### config.mk
export PLATFORM = asap7
export DESIGN_NAME = uart_tx_arbiter
export DESIGN_NICKNAME = d
export VERILOG_FILES = /design/src/rtl/uart_tx_arbiter.sv
export SDC_FILE = /design/constraint.sdc
export NUM_CORES = 1
export LEC_CHECK = 0
export ABC_CLOCK_PERIOD_IN_PS = 1140
export BUFFER_PORTS_ARGS = -buffer_cell BUFx2_ASAP7_75t_R
export CORE_MARGIN = 1
export CORE_UTILIZATION = 58
export CORNER = WC
export DETAILED_ROUTE_END_ITERATION = 16
export PLACE_DENSITY = 0.87
export REMOVE_ABC_BUFFERS = 1
export SYNTH_ARGS = -nofsm -noshare
export SYNTH_HDL_FRONTEND = slang
export SYNTH_SLANG_ARGS = --single-unit
### constraint.sdc
# times in ps, capacitances in fF
create_clock -name clk -period 1140 [get_ports clk]
set_clock_uncertainty 5 [all_clocks]
set_input_delay 285 -clock clk [delete_from_list [all_inputs] [get_ports clk]]
set_output_delay 285 -clock clk [all_outputs]
set_load 1 [all_outputs]
### src/rtl/uart_tx_arbiter.sv
// Purpose : round-robin arbiter sharing one UART transmitter among N byte sources.
// Latency : accept edge -> tx_start high the next cycle; next accept no sooner than 2+W cycles later.
// Backpressure: req_ready is offered only in IDLE; requesters hold req_valid until they see their ready.
//
// Ports:
//   clk, reset            - rising-edge clock, asynchronous active-high reset
//   req_valid[N]          - requester i has a byte on req_data[8i+7:8i]
//   req_data[8N]          - concatenated request bytes, requester 0 in [7:0]
//   req_ready[N]          - one-hot accept strobe, combinational in IDLE
//   tx_start, tx_data[8]  - start pulse and held byte towards the UART transmitter
//   grant_id              - index of the requester owning the current/last frame
//   busy                  - high while a frame is being launched or timed out
module uart_tx_arbiter #(
    parameter int N            = 4,
    parameter int CLKS_PER_BIT = 16,
    parameter int FRAME_BITS   = 10,
    parameter int GUARD_CYCLES = 2,
    localparam int GW          = (N > 1) ? $clog2(N) : 1
) (
    input  logic            clk,
    input  logic            reset,
    input  logic [N-1:0]    req_valid,
    input  logic [8*N-1:0]  req_data,
    output logic [N-1:0]    req_ready,
    output logic            tx_start,
    output logic [7:0]      tx_data,
    output logic [GW-1:0]   grant_id,
    output logic            busy
);

    // Frame time plus idle guard; the transmitter gives no done indication.
    localparam int W  = CLKS_PER_BIT * FRAME_BITS + GUARD_CYCLES;
    localparam int CW = $clog2(W) + 1;

    typedef enum logic [1:0] {
        S_IDLE   = 2'd0,
        S_LAUNCH = 2'd1,
        S_WAIT   = 2'd2
    } state_t;

    state_t          state_q, state_d;
    logic [GW-1:0]   ptr_q, ptr_d;
    logic [CW-1:0]   cnt_q, cnt_d;
    logic            tx_start_q, tx_start_d;
    logic [7:0]      tx_data_q, tx_data_d;
    logic [GW-1:0]   grant_id_q, grant_id_d;
    logic            busy_q, busy_d;

    // Round-robin search
    logic [2*N-1:0]  dbl_vld;
    logic [N-1:0]    rot_vld;
    logic [N-1:0]    shf_vld;
    logic            win_found;
    logic [GW-1:0]   win_idx;
    logic [GW-1:0]   ptr_nxt;
    logic [8*N-1:0]  data_shf;
    logic [7:0]      win_byte;
    int              win_off;
    int              win_sum;
    int              nxt_sum;

    always_comb begin
        // Rotate valids so bit k corresponds to requester (ptr + k) mod N;
        // the lowest set bit is then the next requester in round-robin order.
        dbl_vld   = {req_valid, req_valid};
        rot_vld   = N'(dbl_vld >> ptr_q);
        shf_vld   = '0;
        win_found = 1'b0;
        win_off   = 0;
        for (int k = 0; k < N; k++) begin
            shf_vld = rot_vld >> k;
            if (!win_found && shf_vld[0]) begin
                win_found = 1'b1;
                win_off   = k;
            end
        end
        win_sum = int'(ptr_q) + win_off;
        if (win_sum >= N) begin
            win_sum = win_sum - N;
        end
        win_idx = GW'(win_sum);
        nxt_sum = win_sum + 1;
        if (nxt_sum >= N) begin
            nxt_sum = 0;
        end
        ptr_nxt  = GW'(nxt_sum);
        data_shf = req_data >> {win_idx, 3'b000};
        win_byte = data_shf[7:0];
    end

    // Ready is only offered while idle and never while reset is held.
    assign req_ready = (!reset && (state_q == S_IDLE) && win_found) ? (N'(1) << win_idx) : '0;

    always_comb begin
        state_d    = state_q;
        ptr_d      = ptr_q;
        cnt_d      = cnt_q;
        tx_start_d = 1'b0;
        tx_data_d  = tx_data_q;
        grant_id_d = grant_id_q;
        busy_d     = busy_q;
        case (state_q)
            S_IDLE: begin
                if (win_found) begin
                    tx_data_d  = win_byte;
                    grant_id_d = win_idx;
                    ptr_d      = ptr_nxt;
                    tx_start_d = 1'b1;
                    busy_d     = 1'b1;
                    state_d    = S_LAUNCH;
                end
            end
            S_LAUNCH: begin
                cnt_d   = CW'(W - 1);
                state_d = S_WAIT;
            end
            S_WAIT: begin
                // Counter runs W-1..0, so WAIT lasts exactly W cycles.
                if (cnt_q == '0) begin
                    busy_d  = 1'b0;
                    state_d = S_IDLE;
                end else begin
                    cnt_d = cnt_q - CW'(1);
                end
            end
            default: begin
                busy_d  = 1'b0;
                state_d = S_IDLE;
            end
        endcase
    end

    always_ff @(posedge clk or posedge reset) begin
        if (reset) begin
            state_q    <= S_IDLE;
            ptr_q      <= '0;
            cnt_q      <= '0;
            tx_start_q <= 1'b0;
            tx_data_q  <= 8'h00;
            grant_id_q <= '0;
            busy_q     <= 1'b0;
        end else begin
            state_q    <= state_d;
            ptr_q      <= ptr_d;
            cnt_q      <= cnt_d;
            tx_start_q <= tx_start_d;
            tx_data_q  <= tx_data_d;
            grant_id_q <= grant_id_d;
            busy_q     <= busy_d;
        end
    end

    assign tx_start = tx_start_q;
    assign tx_data  = tx_data_q;
    assign grant_id = grant_id_q;
    assign busy     = busy_q;

endmodule
== Word-level counts from Yosys, hierarchy flattened ==
Index checks and enable logic that the tools add are counted.

* Flip-flop bits (word level): 25
* Latch bits: 0
* Bits in writable memories: 0
* Bits in read-only memories: 0
* Input bits: 38
* Output and inout port bits: 16
* Logic and storage cells: 58
* Memories kept: 0

* Add/subtract/negate cells: 4
* Multipliers: 0
* Div/mod/pow operators: 0
* Order comparisons: 2
* Equal/unequal tests: 5
* Shift-type cells: 3
* Mux-type cells: 20
* Bitwise operators: 1
* Reduce and logical (&&, ||, !) cells: 16

{| class="wikitable"
|+ Operators by type and width
! kind !! count
|-
| >= comparator 32 x 4 -> 1 bit (second input constant) || 2
|-
| adder 3 x 32 -> 32 bit || 1
|-
| adder 32 x 2 -> 32 bit (second input constant) || 1
|-
| 2-to-1 mux 32 bit || 1
|-
| >> shifter 32 x 5 -> 8 bit || 1
|-
| subtractor 32 x 4 -> 32 bit (second input constant) || 1
|-
| case mux 9 bit (2 select lines) || 1
|-
| 2-to-1 mux 2 bit || 5
|-
| logical NOT 9 bit || 1
|-
| 2-to-1 mux 1 bit || 9
|-
| 2-to-1 mux 9 bit || 1
|-
| subtractor 9 x 1 -> 9 bit (second input constant) || 1
|-
| >> shifter 8 x 2 -> 4 bit || 1
|-
| != test 2 bit (second input constant) || 3
|-
| case mux 2 bit (3 select lines) || 1
|-
| AND reduction 2 bit || 3
|-
| logical AND 1 bit || 5
|-
| logical NOT 1 bit || 4
|-
| 2-to-1 mux 4 bit || 1
|-
| << shifter 1 x 2 -> 4 bit (first input constant) || 1
|-
| case mux 1 bit (3 select lines) || 1
|-
| AND reduction 3 bit || 1
|-
| equality test 2 x 1 -> 1 bit (second input constant) || 1
|-
| equality test 2 bit (second input constant) || 1
|-
| 3 further kinds || 3
|}

== Depth between registers and ports, before layout ==
Gate-level depths: netlist (run 1).

* Depth after elaboration: 17
* Mapped depth: 9
* Mapped depth without buffers: 6

== Least setup slack after synthesis (run 1) ==
No wires, ideal clock.

* Path kind: in2out
* Start: input req_valid[2]
* End: output req_ready[0]
* Data arrival time: 584.3 ps
* Data required time: 850.0 ps
* Setup slack: 265.7 ps
* Stages: 8
* Path through: BUFx6f > OR3x1 > AND3x1 > AOI21x1 > NAND2x2 > BUFx6f > BUFx2 > AND3x1

* Word-level cells in the longest chain between the ends: 16

{| class="wikitable"
|+ RTL lines
! element !! line !! RTL
|-
| start: declaration || 22 || <nowiki>input logic [N-1:0] req_valid,</nowiki>
|-
| >> shifter 8 x 2 -> 4 bit (*) || 66 || <nowiki>rot_vld = N'(dbl_vld >> ptr_q);</nowiki>
|-
| 2-to-1 mux 1 bit || 72 || <nowiki>if (!win_found && shf_vld[0]) begin</nowiki>
|-
| logical NOT 1 bit || 72 ||
|-
| logical AND 1 bit || 72 ||
|-
| 2-to-1 mux 1 bit || 72 ||
|-
| logical NOT 1 bit || 72 ||
|-
| logical AND 1 bit || 72 ||
|-
| 2-to-1 mux 1 bit || 72 ||
|-
| logical NOT 1 bit || 72 ||
|-
| logical AND 1 bit || 72 ||
|-
| 2-to-1 mux 2 bit || 72 ||
|-
| adder 3 x 32 -> 32 bit || 77 || <nowiki>win_sum = int'(ptr_q) + win_off;</nowiki>
|-
| subtractor 32 x 4 -> 32 bit or >= comparator 32 x 4 -> 1 bit (tied branches) || 79, 78 ||
|-
| 2-to-1 mux 32 bit || 78 || <nowiki>if (win_sum >= N) begin</nowiki>
|-
| << shifter 1 x 2 -> 4 bit || 92 || <nowiki>assign req_ready = (!reset && (state_q == S_IDLE) && win_found) ? (N'(1) << win_idx) : '0;</nowiki>
|-
| 2-to-1 mux 4 bit (*) || 92 ||
|-
| end: declaration || 24 || <nowiki>output logic [N-1:0] req_ready,</nowiki>
|}

Mark *: on every way between the ends. The rest lies on a longest branch, timed or not.

== Worst setup path in the final report (run 1) ==
* Start: input req_valid[1]
* End: output req_ready[3]

Same word-level chain as after synthesis.

==> results of run 1 <==
## metrics by stage
stage | instances | hold WS [ps] | total power (W)
2_1_floorplan | 193 | 74.2 | 0.0000914
3_3_place_gp | 296 | 79.2 | 0.000106
3_5_place_dp | 296 | 79.6 | 0.000107
4_1_cts | 300 | 76.7 | 0.000116
5_1_grt | 300 | 78.7 | 0.000121
6_report | 300 | 76.5 | 0.000116
## synthesized netlist by cell type, types with 2 or more instances
| library cell | instances |
|---|---|
| INVx1_ASAP7_75t_R | 25 |
| AO221x1_ASAP7_75t_R | 5 |
| BUFx2_ASAP7_75t_R | 4 |
| AOI21x1_ASAP7_75t_R | 3 |
| AND2x2_ASAP7_75t_R | 13 |
| DFFASRHQNx1_ASAP7_75t_R | 25 |
| NAND2x1_ASAP7_75t_R | 8 |
| AND5x1_ASAP7_75t_R | 2 |
| AO31x2_ASAP7_75t_R | 4 |
| OA21x2_ASAP7_75t_R | 8 |
| AO21x1_ASAP7_75t_R | 10 |
| OR2x2_ASAP7_75t_R | 6 |
| AOI211x1_ASAP7_75t_R | 18 |
| AND4x1_ASAP7_75t_R | 3 |
| AND3x1_ASAP7_75t_R | 16 |
| BUFx6f_ASAP7_75t_R | 5 |
| NOR2x1_ASAP7_75t_R | 3 |
| OAI21x1_ASAP7_75t_R | 2 |
| AO22x1_ASAP7_75t_R | 3 |
| BUFx3_ASAP7_75t_R | 3 |
| OR3x1_ASAP7_75t_R | 3 |
## per-layer routing
metal | global-route usage | up-vias | wire length (µm)
M2 | 0.188 | 983 | 172
M7 | 0 | - | 0
M3 | 0.174 | 144 | 247
M5 | 0.0393 | 0 | 36
M6 | 0 | 0 | 0
M4 | 0.0240 | 43 | 50
M1 | - | 752 | -
## state kept, by name (all words and copies together) (netlist names)
| name | count |
|---|---|
| busy | 1 |
| cnt_q | 9 |
| grant_id | 2 |
| ptr_q | 2 |
| state_q | 2 |
| tx_data | 8 |
| tx_start | 1 |
## worst paths after layout
path                                endpoint  slack (ps)  cells past startpoint
worst min-delay path             grant_id[0]          76                      1
worst max-delay path            req_ready[3]         188                      7
min in group asynchronous         state_q[0]         265                      3
worst max register to register    tx_data[0]         568                      7
worst min register to register   grant_id[0]          76                      1
max in group asynchronous         tx_data[4]         818                      3
## final cells by class
type,instances,share of cell area
Clock buffer,3,0.00701
Multi-Input combinational cell,117,0.440
Inverter,26,0.0369
Sequential cell,25,0.304
Clock inverter,1,0.00374
Tap cell,48,0.0448
Timing Repair Buffer,55,0.128
Tie cell,25,0.0350
## power breakdown
| part | internal, W | switching [W] |
|---|---|---|
| clock network | 0.00000272 | 0.00000676 |
| registers | 0.0000324 | 0.00000762 |
| logic | 0.0000318 | 0.0000341 |
| total | 0.0000670 | 0.0000485 |
## kinds of logic after synthesis
group	after synthesis	synth area share
AO/OA/AOI/OAI	57	0.313
XOR/XNOR	2	0.0130
adder cells (fa/ha/maj)	1	0.00510
buffers and inverters	38	0.0947
flip-flops	25	0.369
other	1	0.00170
AND/OR/NAND/NOR	57	0.204
==> out/summary.json, run 1 <==
{
  "grt": {
    "gr-total-overflow": 0,
    "pin_count_of_the_biggest_net_entering_global_routing": 26,
    "global_route.usage.total": 0.0871,
    "wire_length_of_the_first_global_routing_pass_um": 843,
    "grt_pass1_vias": 1901
  },
  "cells_and_area": {
    "final_antenna_diode_count": 0,
    "final.fill_count": 237,
    "finish.net_count": 291,
    "area_growth_syn_to_layout_pct": 21.4,
    "drive_gt1_frac": 0.389,
    "final_cell_mix": "BUFx2_ASAP7_75t_R, INVx1_ASAP7_75t_R, DFFASRHQNx1_ASAP7_75t_R, TIEHIx1_ASAP7_75t_R, AOI211x1_ASAP7_75t_R",
    "multiInputGateArea_um2": 13.7,
    "seqCellArea_um2": 9.48,
    "postLayoutCellArea_um2": 31.2,
    "layout_commonest_cell": "BUFx2_ASAP7_75t_R",
    "fin_util": 0.731
  },
  "setup_path": {
    "worst_path_most_repeated_cell": "BUFx2_ASAP7_75t_R",
    "reg2reg_from": "ptr_q[0]",
    "cp_top_family": "simple AND/OR/NAND/NOR gates",
    "critical_path.max_stage_delay_ps": 92,
    "setup.worst_path.start": "req_valid[1]",
    "worst_setup_path_end_kind": "output port",
    "cp_data_arrival_time_ps": 662,
    "cp_num_buf_inv": 3,
    "crit_path_cell_trace": "BUFx2, NOR2x1, AO21x1, INVx2, AND2x2, AND4x1, BUFx2",
    "critical_path.startpoint_type": "primary input",
    "timing_worst_setup_path_type": "in2out",
    "cp_max_fo": 13,
    "crit_path_top_delay_cell": "AO21x1_ASAP7_75t_R",
    "crit_required_ps": 850
  },
  "clock_network": {
    "cts.repair_timing.setup_buffer_count": 0,
    "ctsHoldBuffers": 0,
    "clock_tree.buffer_depth": 2,
    "cts.repair.resized": 0,
    "clock-root-buffer": "BUFx2_ASAP7_75t_R",
    "number_of_levels_the_h_tree_was_split_into": 1,
    "worst_skew_pair.late_latency_ps": 78,
    "cts.reportedPaths.clkPinSlew_ps": 75,
    "tritoncts": "done",
    "cts.sink_count": 25,
    "cts_made_buffers": 3
  },
  "floorplanning": {
    "initial_utilization": 0.602,
    "dieArea_um2": 74.9,
    "floorplan.die.width_um": 8.66,
    "core_area_um2": 42.7,
    "num_io_pins": 54,
    "fp.dieH_um": 8.66,
    "fp-row-count": 24
  },
  "drt": {
    "via_density": 6.41,
    "detailroute.via_count": 1922,
    "first_pass_detailed_route_iteration_total": 3,
    "totalWireLength_um": 506,
    "drc_violations_left": 0,
    "routed_wirelength_normalized_by_instance_count_um": 1.69,
    "drt_iter0_markers": 41,
    "postRouteAntennaNets": 0
  },
  "synth": {
    "yosysWarningCount": 1,
    "netlist-cell-type-count": 33,
    "post_synth_instance_area_um2": 25.7,
    "synthesized_area_divided_by_synthesized_cell_count_um2": 0.142,
    "dominantRegCellSynth": "DFFASRHQNx1_ASAP7_75t_R",
    "synth_largest_area_cell": "DFFASRHQNx1_ASAP7_75t_R",
    "ys_async_sr_fraction": 1.00,
    "synth_top_area_frac": 0.369,
    "synth.top_cells.by_area": "DFFASRHQNx1_ASAP7_75t_R, AOI211x1_ASAP7_75t_R, AND3x1_ASAP7_75t_R",
    "synth.yosys.seq_area_share": 0.369,
    "cells_after_synth": 181,
    "number_of_register_bits_inferred_by_synthesis": 25
  },
  "sta": {
    "finalMaxSlewViolations": 0,
    "worst_slack_ps": 188,
    "final_critical_delay_including_setup_and_external_delays_ps": 952,
    "finalHoldViolations": 0,
    "relSlewSlack": 0.302,
    "finalSetupTns_ps": 0,
    "max_clock_freq_mhz": 1050,
    "finalCritPeriodShare": 0.835,
    "unrepaired_setup_endpoints_after_global_routing": "no",
    "setup_violations": 0,
    "tightest_slew_ps": 223
  },
  "worst_hold_path": {
    "holdCritStartpoint": "grant_id[0]",
    "timing.hold.worst.class": "reg2reg"
  },
  "pwr": {
    "pd_cells_nw_per_um2": 3710,
    "power_leakage_nw": 271,
    "worst_ir_drop_vdd_uv": 941
  },
  "placement": {
    "io_buffers": 53,
    "hpwlAfterDp_um": 410,
    "placed_area_um2": 30.9,
    "detailedPlace.worstSlack_ps": 194,
    "gp_congestion": 0.532
  },
  "status": {
    "status": "finished, final reports clean"
  },
  "flow_run": {
    "max_cap_violations": 0
  }
}
(Power assumes the default switching activity.)
==> run 2: changes to the inputs <==
--- a/config.mk
+++ b/config.mk
@@ -5,13 +5,13 @@
 export SDC_FILE = /design/constraint.sdc
 export NUM_CORES = 1
 export LEC_CHECK = 0
-export ABC_CLOCK_PERIOD_IN_PS = 1140
+export ABC_CLOCK_PERIOD_IN_PS = 975
 export BUFFER_PORTS_ARGS = -buffer_cell BUFx2_ASAP7_75t_R
 export CORE_MARGIN = 1
-export CORE_UTILIZATION = 58
+export CORE_UTILIZATION = 54
 export CORNER = WC
 export DETAILED_ROUTE_END_ITERATION = 16
-export PLACE_DENSITY = 0.87
+export PLACE_DENSITY = 0.82
 export REMOVE_ABC_BUFFERS = 1
 export SYNTH_ARGS = -nofsm -noshare
 export SYNTH_HDL_FRONTEND = slang
==> constraint.sdc (replaced) <==
# times in ps, capacitances in fF
create_clock -name clk -period 975 [get_ports clk]
set_clock_uncertainty 5 [all_clocks]
set_input_delay 243.75 -clock clk [delete_from_list [all_inputs] [get_ports clk]]
set_output_delay 243.75 -clock clk [all_outputs]
set_load 1 [all_outputs]
==> run 2 against run 1 <==
Cell area up 1.2%. Cell count increased by 1.7%. Combinational power increased by 18%. Global-route usage fell by 0.51 points. Power up 19%. Core utilization shrank 4.9 points. Routed wire length decreased by 1.2%. Non-clock buffer count is 3 higher. Register-to-register slack lost 88 ps. Largest cell class unchanged. Highest routed layer unchanged.
==> out/summary.json, run 2 (same netlist as run 1, synthesis figures left out) <==
{
  "drt": {
    "first_pass_detailed_route_iteration_total": {"value": 2, "change": "was 3"},
    "wl_m3": {"value": 237, "unit": "µm", "change": "was 247 µm"},
    "detailroute.via_count": {"value": 1964, "change": "was 1922"},
    "totalWireLength": {"value": 500, "unit": "µm", "change": "was 506 µm"},
    "routed_wirelength_normalized_by_instance_count": {"value": 1.64, "unit": "µm", "change": "was 1.69 µm"},
    "wl_on_m2": {"value": 172, "unit": "µm", "change": "unchanged"},
    "drc_violations_left": {"value": 0, "change": "unchanged"},
    "drt_iter0_markers": {"value": 39, "change": "was 41"},
    "routed-wl-m4": {"value": 62, "unit": "µm", "change": "was 50 µm"},
    "via_density": {"value": 6.44, "change": "was 6.41"},
    "postRouteAntennaNets": {"value": 0, "change": "unchanged"}
  },
  "cells_and_area": {
    "multiInputGateArea": {"value": 13.7, "unit": "µm²", "change": "unchanged"},
    "area_growth_syn_to_layout": {"value": 22.9, "unit": "%", "change": "was 21.4%"},
    "final_cell_count_no_fill": {"value": 305, "change": "was 300"},
    "final_cell_mix": {"value": "BUFx2_ASAP7_75t_R, INVx1_ASAP7_75t_R, DFFASRHQNx1_ASAP7_75t_R, TIEHIx1_ASAP7_75t_R, AOI211x1_ASAP7_75t_R", "change": "unchanged"},
    "fin_util": {"value": 0.682, "change": "was 0.731"},
    "finish.net_count": {"value": 294, "change": "was 291"},
    "final_antenna_diode_count": {"value": 0, "change": "unchanged"},
    "drive_gt1_frac": {"value": 0.396, "change": "was 0.389"},
    "largest_register_ffs": {"value": 9, "change": "unchanged"},
    "final.fill_count": {"value": 251, "change": "was 237"},
    "layout_commonest_cell": {"value": "BUFx2_ASAP7_75t_R", "change": "unchanged"},
    "seqCellArea": {"value": 9.48, "unit": "µm²", "change": "unchanged"},
    "top_register": {"value": "cnt_q", "change": "unchanged"}
  },
  "floorplanning": {
    "fp.dieH": {"value": 8.90, "unit": "µm", "change": "was 8.66 µm"},
    "num_io_pins": {"value": 54, "change": "unchanged"},
    "fp-row-count": {"value": 25, "change": "was 24"},
    "core_area": {"value": 46.3, "unit": "µm²", "change": "was 42.7 µm²"},
    "floorplan.die.width": {"value": 8.90, "unit": "µm", "change": "was 8.66 µm"},
    "dieArea": {"value": 79.2, "unit": "µm²", "change": "was 74.9 µm²"},
    "initial_utilization": {"value": 0.555, "change": "was 0.602"}
  },
  "worst_hold_path": {
    "holdCritStartpoint": {"value": "grant_id[0]", "change": "unchanged"},
    "timing.hold.worst.class": {"value": "reg2reg", "change": "unchanged"}
  },
  "pwr": {
    "pd_cells": {"value": 4360, "unit": "nW/µm²", "change": "was 3710 nW/µm²"},
    "power_leakage": {"value": 276, "unit": "nW", "change": "was 271 nW"},
    "report.power.total": {"value": 0.000138, "unit": "W", "change": "was 0.000116 W"},
    "worst_ir_drop_vdd": {"value": 1140, "unit": "µV", "change": "was 941 µV"}
  },
  "setup_path": {
    "cp_data_arrival_time": {"value": 530, "unit": "ps", "change": "was 662 ps"},
    "worst_setup_path_end_kind": {"value": "output port", "change": "unchanged"},
    "reg2reg_setup_slack": {"value": 480, "unit": "ps", "change": "was 568 ps"},
    "timing_worst_setup_path_type": {"value": "in2out", "change": "unchanged"},
    "cp_max_fo": {"value": 10, "change": "was 13"},
    "setup.worst_path.start": {"value": "req_valid[1]", "change": "unchanged"},
    "critical_path.startpoint_type": {"value": "primary input", "change": "unchanged"},
    "reg2reg_from": {"value": "cnt_q[2]", "change": "was ptr_q[0]"},
    "crit_required": {"value": 726, "unit": "ps", "change": "was 850 ps"}
  },
  "clock_network": {
    "cts.reportedPaths.clkPinSlew": {"value": 58, "unit": "ps", "change": "was 75 ps"},
    "number_of_levels_the_h_tree_was_split_into": {"value": 1, "change": "unchanged"},
    "cts.sink_count": {"value": 25, "change": "unchanged"},
    "tritoncts": {"value": "done", "change": "unchanged"},
    "ctsHoldBuffers": {"value": 0, "change": "unchanged"},
    "cts.repair.resized": {"value": 0, "change": "unchanged"},
    "cts_made_buffers": {"value": 3, "change": "unchanged"},
    "worst_skew_pair.late_latency": {"value": 74, "unit": "ps", "change": "was 78 ps"},
    "clock_tree.buffer_depth": {"value": 2, "change": "unchanged"},
    "clock-root-buffer": {"value": "BUFx2_ASAP7_75t_R", "change": "unchanged"},
    "cts.repair_timing.setup_buffer_count": {"value": 0, "change": "unchanged"}
  },
  "grt": {
    "gr-total-overflow": {"value": 0, "change": "unchanged"},
    "pin_count_of_the_biggest_net_entering_global_routing": {"value": 26, "change": "unchanged"},
    "grt_pass1_vias": {"value": 1956, "change": "was 1901"},
    "global_route.usage.total": {"value": 0.0821, "change": "was 0.0871"},
    "wire_length_of_the_first_global_routing_pass": {"value": 843, "unit": "µm", "change": "unchanged"}
  },
  "sta": {
    "tightest_slew": {"value": 160, "unit": "ps", "change": "was 223 ps"},
    "timing.hold.ws": {"value": 77.0, "unit": "ps", "change": "was 76.5 ps"},
    "finalHoldViolations": {"value": 0, "change": "unchanged"},
    "setup_violations": {"value": 0, "change": "unchanged"},
    "finalMaxSlewViolations": {"value": 0, "change": "unchanged"},
    "finalCritPeriodShare": 0.798,
    "finalSetupTns": {"value": 0, "unit": "ps", "change": "unchanged"},
    "max_clock_freq_mhz": 1280,
    "relSlewSlack": {"value": 0.500, "change": "was 0.302"},
    "final_critical_delay_including_setup_and_external_delays_ps": 778,
    "unrepaired_setup_endpoints_after_global_routing": {"value": "no", "change": "unchanged"}
  },
  "placement": {
    "hpwlAfterDp": {"value": 402, "unit": "µm", "change": "was 410 µm"},
    "io_buffers": {"value": 53, "change": "unchanged"},
    "gp_congestion": {"value": 0.525, "change": "was 0.532"},
    "place_inst": {"value": 301, "change": "was 296"}
  },
  "flow_run": {
    "max_cap_violations": {"value": 0, "change": "unchanged"}
  },
  "status": {
    "status": {"value": "finished, final reports clean", "change": "unchanged"}
  }
}
==> run 2: changes by cell type in the layout (fill, tap and decap cells not counted) <==
cell,delta
BUFx2_ASAP7_75t_R,+3
BUFx10_ASAP7_75t_R,+1
INVx6_ASAP7_75t_R,-1
==> run 2: power breakdown <==
part	switching [W]	total (W)	internal [W]	leakage [nW]
registers	0.00000914	0.0000471	0.0000379	61.0
clock network	0.00000684	0.0000127	0.00000586	7.07
logic	0.0000399	0.0000778	0.0000377	208
==> run 2: per-layer routing <==
layer	GRT usage	vias up	part of all wire
M4	0.0354	29	0.12
M6	0	0	0
M2	0.172	1049	0.34
M7	0	-	0
M1	-	758	-
M3	0.163	128	0.47
M5	0.0310	0	0.056
==> run 2: final timing paths <==
kind / endpoint / cells past startpoint
max: req_ready[3] / 7
min in group asynchronous: state_q[1] / 3
max reg2reg: cnt_q[3] / 6
max in group asynchronous: tx_data[4] / 3
min: grant_id[0] / 1
min reg2reg: grant_id[0] / 1
==> run 2: per-stage QoR <==
step                      setup slack (ps)  instance area (µm²)
final                                  197                 31.6
after floorplan                        203                 25.5
after detailed placement               198                 31.2
after CTS                              198                 31.6
after global placement                 204                 31.2
after global routing                   189                 31.6
==> run 2: area by class of cell <==
cell class | instances | area share
Tap cell | 50 | 0.0462
Timing Repair Buffer | 58 | 0.134
Tie cell | 25 | 0.0346
Sequential cell | 25 | 0.300
Multi-Input combinational cell | 117 | 0.435
Inverter | 26 | 0.0365
Clock buffer | 4 | 0.0134
==> run 2: critical path, cell delays in order <==
cell and delay [ps]:
BUFx2_ASAP7_75t_R 38, NOR2x1_ASAP7_75t_R 35, AO21x1_ASAP7_75t_R 46, INVx2_ASAP7_75t_R 38
AND2x2_ASAP7_75t_R 50, AND4x1_ASAP7_75t_R 47, BUFx2_ASAP7_75t_R 30
